===== src/rtl/if_stage.sv =====
// Instruction-fetch stage: owns the PC, drives a 1-cycle synchronous instruction
// memory and keeps instr_if aligned with the address IF/ID holds across stalls.
module if_stage #(
    parameter logic [31:0] RESET_PC = 32'h0000_0000,
    parameter int          CNT_W    = 32
) (
    input  logic             i_clk,
    input  logic             i_rst_sync,
    input  logic             i_stall_n,
    input  logic             i_redirect_valid,
    input  logic [31:0]      i_redirect_target,
    output logic [31:0]      o_imem_addr,
    output logic             o_imem_en,
    input  logic [31:0]      i_imem_rdata,
    output logic [31:0]      o_instr_if,
    output logic [31:0]      o_instr_addr_if,
    output logic             o_misalign_if,
    output logic [CNT_W-1:0] o_fetch_count
);

    logic [31:0]      r_pc;
    logic             r_hold_valid;
    logic [31:0]      r_hold_instr;
    logic             r_misalign;
    logic [CNT_W-1:0] r_fetch_count;

    logic             w_advance;
    logic [31:0]      w_pc_next;

    assign w_advance = i_stall_n | i_redirect_valid;

    always_comb begin
        w_pc_next = r_pc;
        if (i_redirect_valid)
            w_pc_next = {i_redirect_target[31:2], 2'b00};
        else if (i_stall_n)
            w_pc_next = r_pc + 32'd4;
    end

    always_ff @(posedge i_clk) begin
        if (i_rst_sync) begin
            r_pc          <= RESET_PC;
            r_hold_valid  <= 1'b0;
            r_hold_instr  <= 32'h0;
            r_misalign    <= 1'b0;
            r_fetch_count <= '0;
        end else begin
            r_pc       <= w_pc_next;
            r_misalign <= i_redirect_valid & (|i_redirect_target[1:0]);

            // Capture once at stall entry so the instruction survives the memory
            // re-reading the held PC; a redirect aborts the stall with no replay.
            if (i_redirect_valid || i_stall_n) begin
                r_hold_valid <= 1'b0;
            end else if (!r_hold_valid) begin
                r_hold_valid <= 1'b1;
                r_hold_instr <= i_imem_rdata;
            end

            if (w_advance && (r_fetch_count != {CNT_W{1'b1}}))
                r_fetch_count <= r_fetch_count + 1'b1;
        end
    end

    assign o_imem_addr     = r_pc;
    assign o_instr_addr_if = r_pc;
    assign o_imem_en       = ~i_rst_sync;
    assign o_instr_if      = r_hold_valid ? r_hold_instr : i_imem_rdata;
    assign o_misalign_if   = r_misalign;
    assign o_fetch_count   = r_fetch_count;

endmodule


===== config.mk =====
export PLATFORM = asap7
export DESIGN_NAME = if_stage
export DESIGN_NICKNAME = d
export VERILOG_FILES = /design/src/rtl/if_stage.sv
export SDC_FILE = /design/constraint.sdc
export NUM_CORES = 1
export LEC_CHECK = 0
export ABC_AREA = 0
export ABC_CLOCK_PERIOD_IN_PS = 300
export BUFFER_PORTS_ARGS = -buffer_cell BUFx2_ASAP7_75t_R
export CAP_MARGIN = 25
export CORE_ASPECT_RATIO = 1.5
export CORE_MARGIN = 1.5
export CORE_UTILIZATION = 40
export CORNER = BC
export DETAILED_ROUTE_END_ITERATION = 8
export MAX_ROUTING_LAYER = M5
export PLACE_DENSITY = 0.76
export RECOVER_POWER = 25
export SLEW_MARGIN = 30
export SYNTH_ARGS = -nofsm -noshare
export SYNTH_HDL_FRONTEND = slang
export SYNTH_SLANG_ARGS = --single-unit
export TNS_END_PERCENT = 5

===== constraint.sdc =====
# times in ps, capacitances in fF
create_clock -name i_clk -period 300 [get_ports i_clk]
set_input_delay 90 -clock i_clk [delete_from_list [all_inputs] [get_ports i_clk]]
set_output_delay 90 -clock i_clk [all_outputs]
set_load 0.5 [all_outputs]

==> results of run 1 <==
[worst max-delay path, cell delays in order (launching register included)]
cell	delay [ps]
DFFHQNx2	49
BUFx6f	18
BUFx3	20
NOR2x1	9
AO21x1	18
BUFx2	14
[layer usage]
metal / global-route usage [%] / up-vias / share of wire [%]
M1: - / 2447 / -
M2: 16.8 / 3193 / 39
M3: 15.1 / 368 / 47
M4: 2.57 / 111 / 7.7
M5: 3.82 / 0 / 6.7
M6: - / 0 / 0
M7: - / - / 0
[logic make-up after synthesis]
kind of cell,Yosys count,synth area share [%]
compound gates,155,22.1
xor+xnor,18,3.76
flops,96,36.2
buf+inv,140,10.9
other cells,1,0.0566
simple gates,226,27.0
[metrics by stage]
step / total power [mW] / instances / util, % / area, um^2
global placement: 0.724 / 897 / 48.2 / 91.0
detailed placement: 0.725 / 897 / 48.2 / 91.0
CTS: 1.01 / 913 / 49.3 / 93.2
global route: 1.03 / 918 / 49.5 / 93.5
finish: 1.01 / 918 / 49.5 / 93.5
floorplan: 0.668 / 639 / - / 77.4
[area by class of cell]
type	instances	area [um^2]
clock inverters	6	1.01
multi-input cells	399	40.8
repair buffers	211	15.7
inverters	68	2.99
flip-flops and latches	96	28.0
well taps	124	3.62
tie cells	4	0.175
fillers	1006	95.4
clock buffers	10	1.15
[synth_stat cells, drive strengths merged]
library cell / count / area share [%]
AO221: 3 / 0.57
OR5: 11 / 1.7
AO211: 1 / 0.30
AOI21: 7 / 1.1
AND2: 29 / 3.3
AO21: 52 / 5.9
AO32: 12 / 1.8
NOR2: 56 / 6.4
AO22: 12 / 2.0
OR4: 28 / 3.8
AOI211: 3 / 0.68
NOR3: 2 / 0.42
OA211: 40 / 6.0
OA21: 10 / 1.3
AND3: 14 / 1.6
OR3: 23 / 2.6
TIELO: 1 / 0.057
DFFHQN: 96 / 36
BUF: 72 / 7.0
XNOR2: 18 / 3.8
OAI21: 14 / 2.1
NAND2: 47 / 5.3
AND5: 2 / 0.30
AOI221: 1 / 0.26
INV: 68 / 3.8
OR2: 14 / 1.6
[flip-flops by register name (all words and copies together) (netlist names)]
name and cells:
o_imem_addr 30, o_fetch_count 32, r_hold_instr 32, r_hold_valid 1
o_misalign_if 1
[how the worst min path moves through the flow]
stage,to,slack (ps)
2_1_floorplan,o_fetch_count[31],37
3_3_place_gp,o_fetch_count[31],40
3_5_place_dp,o_fetch_count[31],40
4_1_cts,o_fetch_count[31],40
5_1_grt,o_fetch_count[31],43
6_report,o_fetch_count[31],40
[power by group through the flow]
stage | sequential, mW | combinational (mW) | clock (mW)
global placement | 0.549 | 0.175 | 0
CTS | 0.530 | 0.177 | 0.302
floorplan | 0.545 | 0.123 | 0
detailed placement | 0.549 | 0.176 | 0
global route | 0.531 | 0.189 | 0.313
finish | 0.529 | 0.179 | 0.299
[timing repair]
| item | in CTS | in global routing |
|---|---|---|
| setup buffers | 0 | 5 |
| setup endpoints to repair | 0 | 12 |
| gates resized for setup | 0 | 0 |
==> results.sh, run 1 <==
export IMPL_insertion_delay_ps=51
export IMPL_min_path_type="register to register"
export IMPL_root_buffer="BUFx4"
export IMPL_internal_power_mw=0.719
export IMPL_setup_violations=0
export IMPL_syn2layout_area_growth_pct=21.0
export IMPL_maxSlewViolCount=0
export IMPL_outcome="complete, no violations"
export IMPL_portBuffers=193
export IMPL_hold_depth=1
export IMPL_grt_max_degree=65
export IMPL_avgSynthCellArea_um2=0.121
export IMPL_cts_buffer_depth=2
export IMPL_wl_m3_um=879
export IMPL_core_um2=189
export IMPL_clock_skew_ps=3.93
export IMPL_crit_required_ps=210
export IMPL_mostFrequentLayoutCell="BUFx2"
export IMPL_p_sw_mw=0.288
export IMPL_tns_ps=0
export IMPL_crit_start="r_hold_valid"
export IMPL_post_route_period_util_pct=90.0
export IMPL_firstDrtPassIters=2
export IMPL_ys_types=35
export IMPL_dp_final_hpwl_um=1450
export IMPL_grt_overflow_total=0
export IMPL_die_h_um=20.0
export IMPL_ys_warn_count=1
export IMPL_final_layout_size_suffix_gt1_share_pct=43.5
export IMPL_hold_buffers=0
export IMPL_whs_ps=40.5
export IMPL_rsz0062_at_grt="no"
export IMPL_ir_drop_mv=5.03
export IMPL_p_clk_share_pct=29.7
export IMPL_seqPwrFrac_pct=52.6
export IMPL_drt_wl_total_um=1890
export IMPL_p_per_area_nw_per_um2=10800
export IMPL_die_area_um2=287
export IMPL_r2r_start="o_fetch_count[7]"
export IMPL_fmax_mhz=3700
export IMPL_critical_path_class="register to primary output"
export IMPL_slew_headroom_pct=32.5
export IMPL_grt_pass1_wl_um=2940
export IMPL_synth_seq_cells=96
export IMPL_die_w_um=14.3
export IMPL_fin_ws_ps=29.9
export IMPL_swShare_pct=28.6
export IMPL_nets=857
export IMPL_cts_made_buffers=9
export IMPL_rr_worst_depth=6
export IMPL_crit_path_end="o_instr_if[18]"
export IMPL_initial_utilization_pct=40.9
export IMPL_cp_arrival_ps=180
export IMPL_wl_m4_um=146
export IMPL_mostFrequentLayoutCells="198 x BUFx2, 95 x DFFHQNx1, 67 x INVx1"
export IMPL_num_rows=62
export IMPL_wl_per_cell_um=2.05
export IMPL_dp_slack_ps=37.9
export IMPL_drv_cap=0
export IMPL_r2r_end="o_fetch_count[28]"
export IMPL_path_clk_slew_ps=23
export IMPL_end_kind="primary output"
export IMPL_ys_seq_area_share_pct=36.2
export IMPL_power_frac_comb_pct=17.7
export IMPL_syn_inst=636
export IMPL_hold_viol=0
export IMPL_grt_pass1_vias=5806
export IMPL_hp_start="o_fetch_count[31]"
export IMPL_vias_per_cell=6.67
export IMPL_drc=0
export IMPL_ioPinCount=198
export IMPL_grt_total_usage_pct=10.2
export IMPL_netlist_area_um2=77.3
export IMPL_cts_tree="built"
export IMPL_period_minus_slack_ps=270
export IMPL_cts_sinks=96
export IMPL_ant_nets=0
export IMPL_vias=6119
export IMPL_p_leak_nw=55.1
export IMPL_worstPathMaxFanout=9
export IMPL_place_congestion=0.567
export IMPL_m2_length_um=733
export IMPL_first_iter_violations=123
export IMPL_reg2reg_slack_ps=46
export IMPL_worst_slew_pin_slew_ps=216
export IMPL_htree_num_levels=3
export IMPL_worstSetupStartpointType="register"
export IMPL_antenna_cells=0
Note: power is estimated with default switching activity, not from simulation.
==> inputs of run 2 (changes only) <==
--- a/config.mk
+++ b/config.mk
@@ -14,9 +14,12 @@
 export CORE_UTILIZATION = 40
 export CORNER = BC
 export DETAILED_ROUTE_END_ITERATION = 8
+export GPL_TIMING_DRIVEN = 0
 export MAX_ROUTING_LAYER = M5
 export PLACE_DENSITY = 0.76
 export RECOVER_POWER = 25
+export REMOVE_ABC_BUFFERS = 1
+export SETUP_SLACK_MARGIN = 30.0
 export SLEW_MARGIN = 30
 export SYNTH_ARGS = -nofsm -noshare
 export SYNTH_HDL_FRONTEND = slang
==> results.sh, run 2 (synthesis results as in run 1) <==
export IMPL_drv_cap=0
export IMPL_syn2layout_area_growth_pct=22.8
export IMPL_ir_drop_mv=4.74
export IMPL_initial_utilization_pct=40.9
export IMPL_r2r_end="o_imem_addr[28]"
export IMPL_ant_nets=0
export IMPL_first_iter_violations=100
export IMPL_critical_path_class="input pin to register"
export IMPL_hp_start="o_fetch_count[31]"
export IMPL_grt_overflow_total=0
export IMPL_portBuffers=193
export IMPL_min_to="o_fetch_count[31]"
export IMPL_ioPinCount=198
export IMPL_maxSlewViolCount=0
export IMPL_place_congestion=0.582
export IMPL_grt_total_usage_pct=9.91
export IMPL_die_w_um=14.3
export IMPL_worstPathMaxFanout=65
export IMPL_busiest_layer="M2"
export IMPL_hold_buffers=0
export IMPL_outcome="finished, violations left"
export IMPL_insertion_delay_ps=49
export IMPL_p_leak_nw=57.5
export IMPL_violations="setup timing"
export IMPL_r2r_start="o_imem_addr[4]"
export IMPL_root_buffer="BUFx4"
export IMPL_fin_ws_ps=-1.41
export IMPL_rr_worst_depth=6
export IMPL_grt_use_m2_pct=17.4
export IMPL_post_route_period_util_pct=100
export IMPL_m4_usage_pct=1.85
export IMPL_path_clk_slew_ps=21
export IMPL_hold_viol=0
export IMPL_multi_input_area_um2=41.3
export IMPL_cts_sinks=96
export IMPL_die_h_um=20.0
export IMPL_fmax_mhz=3320
export IMPL_slew_headroom_pct=46.8
export IMPL_period_minus_slack_ps=301
export IMPL_fillers=1018
export IMPL_cts_made_buffers=9
export IMPL_num_rows=62
export IMPL_setup_violations=1
export IMPL_worstSetupStartpointType="input pin"
export IMPL_clock_skew_ps=3.75
export IMPL_mostFrequentLayoutCell="BUFx2"
export IMPL_use_m3_pct=13.2
export IMPL_drt_wl_total_um=1920
export IMPL_core_um2=189
export IMPL_end_kind="register"
export IMPL_vias=6183
export IMPL_rsz0062_at_grt="yes"
export IMPL_antenna_cells=0
export IMPL_power_mw=0.988
export IMPL_min_path_type="register to register"
export IMPL_mostFrequentLayoutCells="190 x BUFx2, 95 x DFFHQNx1, 67 x INVx1"
export IMPL_whs_ps=39.8
export IMPL_nets=858
export IMPL_cp_arrival_ps=342
export IMPL_drc=0
export IMPL_grt_max_degree=66
export IMPL_worst_slew_pin_slew_ps=170
export IMPL_final_layout_size_suffix_gt1_share_pct=44.3
export IMPL_dp_final_hpwl_um=1400
export IMPL_seqCellArea_um2=28.0
export IMPL_grt_pass1_vias=5804
export IMPL_p_per_area_nw_per_um2=10400
export IMPL_htree_num_levels=3
export IMPL_cts_buffer_depth=2
export IMPL_crit_required_ps=341
export IMPL_die_area_um2=287
export IMPL_hold_depth=1
export IMPL_wl_per_cell_um=2.09
export IMPL_firstDrtPassIters=4
export IMPL_grt_pass1_wl_um=2870
export IMPL_reg2reg_slack_ps=42
export IMPL_cts_tree="built"
export IMPL_vias_per_cell=6.74
[run 2: per-layer routing]
| layer | share of wire (%) | wire (um) | vias up |
|---|---|---|---|
| M1 | - | - | 2450 |
| M2 | 40 | 770 | 3258 |
| M3 | 44 | 834 | 369 |
| M4 | 7.3 | 140 | 106 |
| M5 | 8.9 | 170 | 0 |
| M6 | 0 | 0 | 0 |
| M7 | 0 | 0 | - |
[run 2: timing repair]
action                                  4_1_cts  5_1_grt
pin swaps                                     0        1
resized for setup                            11       11
endpoints found under the setup margin       72       24
setup buffers                                 2        6
cloned                                        1        6
endpoints found under the hold margin         0        0
[run 2: where the power goes]
group	leakage, nW	switching, mW	total, mW	internal [mW]
registers	15.7	0.0249	0.530	0.505
clock network	1.13	0.163	0.270	0.107
logic	40.7	0.0783	0.188	0.110
total	57.5	0.266	0.988	0.722
[run 2: stage by stage]
stage | instances | cell area, um^2 | setup slack (ps) | setup TNS [ps] | utilization [%]
finish | 918 | 94.9 | -1.41 | -1.41 | 50.2
CTS | 906 | 93.0 | 19.3 | 0 | 49.2
global placement | 884 | 89.7 | -150 | -10093 | 47.5
detailed placement | 888 | 90.9 | -71.9 | -2142 | 48.1
global route | 918 | 94.9 | 18.5 | 0 | 50.2
floorplan | 567 | 72.0 | -15.8 | -505 | -
[run 2: area by class of cell]
type                            count  area share [%]
Clock buffer                       13            1.46
Clock inverter                      2           0.154
Inverter                           68            3.24
Multi-Input combinational cell    399            43.5
Sequential cell                    96            29.5
Tap cell                          124            3.81
Tie cell                            4           0.184
Timing Repair Buffer              211            18.0
Timing Repair inverter              1          0.0922
[run 2: worst max-delay path, cell delays in order]
cell and delay (ps):
BUFx3 29, OR2x6 46, OA211x2 71, XNOR2x2 23, AND2x2 14
[run 2: worst max path at each step]
| stage | startpoint | to | slack (ps) | depth (start not counted) |
|---|---|---|---|---|
| after detailed placement | i_redirect_valid | o_fetch_count[2] | -72 | 5 |
| final | i_redirect_valid | o_fetch_count[2] | -1 | 5 |
| after global routing | i_redirect_valid | o_fetch_count[2] | 18 | 5 |
| after floorplan | r_hold_valid | o_instr_if[0] | -16 | 2 |
| after CTS | r_hold_valid | o_instr_if[31] | 19 | 5 |
| after global placement | i_rst_sync | o_imem_en | -150 | 3 |
==> inputs of run 3 (changes only) <==
--- a/config.mk
+++ b/config.mk
@@ -10,7 +10,7 @@
 export BUFFER_PORTS_ARGS = -buffer_cell BUFx2_ASAP7_75t_R
 export CAP_MARGIN = 25
 export CORE_ASPECT_RATIO = 1.5
-export CORE_MARGIN = 1.5
+export CORE_MARGIN = 3
 export CORE_UTILIZATION = 40
 export CORNER = BC
 export DETAILED_ROUTE_END_ITERATION = 8
@@ -19,7 +19,7 @@
 export PLACE_DENSITY = 0.76
 export RECOVER_POWER = 25
 export REMOVE_ABC_BUFFERS = 1
-export SETUP_SLACK_MARGIN = 30.0
+export SKIP_CTS_REPAIR_TIMING = 1
 export SLEW_MARGIN = 30
 export SYNTH_ARGS = -nofsm -noshare
 export SYNTH_HDL_FRONTEND = slang
==> results.sh, run 3 (synthesis results as in run 1) <==
export IMPL_worst_path_buf_inv=3
export IMPL_wl_per_cell_um=2.33
export IMPL_end_kind="primary output"
export IMPL_firstDrtPassIters=4
export IMPL_critPathTopFamily="buffers and inverters"
export IMPL_nets=847
export IMPL_period_minus_slack_ps=287
export IMPL_p_sw_mw=0.273
export IMPL_first_iter_violations=117
export IMPL_seqPwrFrac_pct=50.0
export IMPL_initial_utilization_pct=40.9
export IMPL_p_clk_share_pct=32.9
export IMPL_die_area_um2=399
export IMPL_ioPinCount=198
export IMPL_fmax_mhz=3480
export IMPL_insertion_delay_ps=51
export IMPL_cpMostUsedCell="BUFx16f"
export IMPL_power_frac_comb_pct=17.1
export IMPL_post_route_period_util_pct=95.8
export IMPL_mostFrequentLayoutCells="195 x BUFx2, 95 x DFFHQNx1, 68 x INVx1"
export IMPL_p_per_area_nw_per_um2=11300
export IMPL_core_um2=189
export IMPL_internal_power_mw=0.785
export IMPL_hold_viol=0
export IMPL_mostFrequentLayoutCell="BUFx2"
export IMPL_ant_nets=0
export IMPL_worst_slew_pin_slew_ps=137
export IMPL_cp_slowest_stage_delay_ps=50
export IMPL_grt_pass1_wl_um=3170
export IMPL_cts_sinks=96
export IMPL_drc=0
export IMPL_maxSlewViolCount=0
export IMPL_fin_ws_ps=12.6
export IMPL_crit_required_ps=210
export IMPL_drt_wl_total_um=2120
export IMPL_num_rows=62
export IMPL_die_h_um=23.0
export IMPL_root_buffer="BUFx4"
export IMPL_htree_num_levels=3
export IMPL_dp_final_hpwl_um=1680
export IMPL_crit_chain="BUFx16f > BUFx16f > NOR2x1 > AO21x1 > BUFx2"
export IMPL_dp_slack_ps=-72.1
export IMPL_cts_tree="built"
export IMPL_vias=6029
export IMPL_die_w_um=17.3
export IMPL_grt_pass1_vias=5683
export IMPL_cts_made_buffers=9
export IMPL_outcome="complete, no violations"
export IMPL_critical_path_class="register to primary output"
export IMPL_cts_buffer_depth=2
export IMPL_grt_total_usage_pct=8.15
export IMPL_syn2layout_area_growth_pct=21.3
export IMPL_grt_max_degree=66
export IMPL_cp_arrival_ps=197
export IMPL_grt_overflow_total=0
export IMPL_drv_cap=0
export IMPL_antenna_cells=0
export IMPL_slew_headroom_pct=57.2
export IMPL_setup_violations=0
export IMPL_p_leak_nw=56.6
export IMPL_worstPathMaxFanout=30
export IMPL_slowest_stage="DFFHQNx2"
export IMPL_swShare_pct=25.8
export IMPL_vias_per_cell=6.65
export IMPL_min_path_type="register to register"
export IMPL_final_layout_size_suffix_gt1_share_pct=42.8
export IMPL_post_route_util_pct=49.6
export IMPL_path_clk_slew_ps=22
export IMPL_worstSetupStartpointType="register"
export IMPL_place_congestion=0.573
export IMPL_ir_drop_mv=5.31
export IMPL_portBuffers=193
export IMPL_clock_skew_ps=3.43
==> run 3: changes by cell type in the layout (fill, tap and decap cells not counted), sizes merged <==
cell  change
INV       -1
BUF      -10
==> run 3: area by class of cell <==
type	instances	area [um^2]
Clock inverter	2	0.190
Sequential cell	96	28.0
Fill cell	1014	95.2
Tie cell	4	0.175
Inverter	68	2.97
Clock buffer	13	1.98
Timing Repair Buffer	201	15.9
Multi-Input combinational cell	399	40.9
Tap cell	124	3.62
==> run 3: final timing paths <==
| check | start | endpoint | slack [ps] | cells past startpoint |
|---|---|---|---|---|
| worst min register to register | o_fetch_count[31] | o_fetch_count[31] | 41 | 1 |
| worst max register to register | o_imem_addr[4] | o_imem_addr[28] | 29 | 6 |
| worst min-delay path | o_fetch_count[31] | o_fetch_count[31] | 41 | 1 |
| worst max-delay path | r_hold_valid | o_instr_if[0] | 13 | 5 |
==> run 3: stage by stage <==
step / power (mW) / std cells / instance area, um^2 / hold slack, ps / TNS, ps
floorplan: 0.648 / 567 / 72.0 / 36.9 / -505
global placement: 0.728 / 884 / 89.7 / 39.0 / -9440
detailed placement: 0.730 / 888 / 91.0 / 39.7 / -2181
CTS: 1.07 / 903 / 93.1 / 40.2 / -40.3
global route: 1.09 / 907 / 93.7 / 42.5 / -0.0679
finish: 1.06 / 907 / 93.7 / 40.7 / 0
==> run 3: power by group through the flow <==
stage                     sequential (mW)  clock (mW)  combinational [mW]
after detailed placement            0.548           0               0.182
after global routing                0.531       0.368               0.192
after global placement              0.552           0               0.176
after CTS                           0.529       0.354               0.183
final                               0.529       0.349               0.181
after floorplan                     0.549           0              0.0995
==> run 3: layer usage <==
layer / up-vias / track usage [%] / part of all wire (%) / wire [um]
M4: 113 / 3.51 / 12 / 252
M7: - / - / 0 / 0
M5: 0 / 3.56 / 7.8 / 164
M6: 0 / - / 0 / 0
M1: 2426 / - / - / -
M3: 361 / 11.4 / 44 / 934
M2: 3129 / 12.4 / 36 / 765
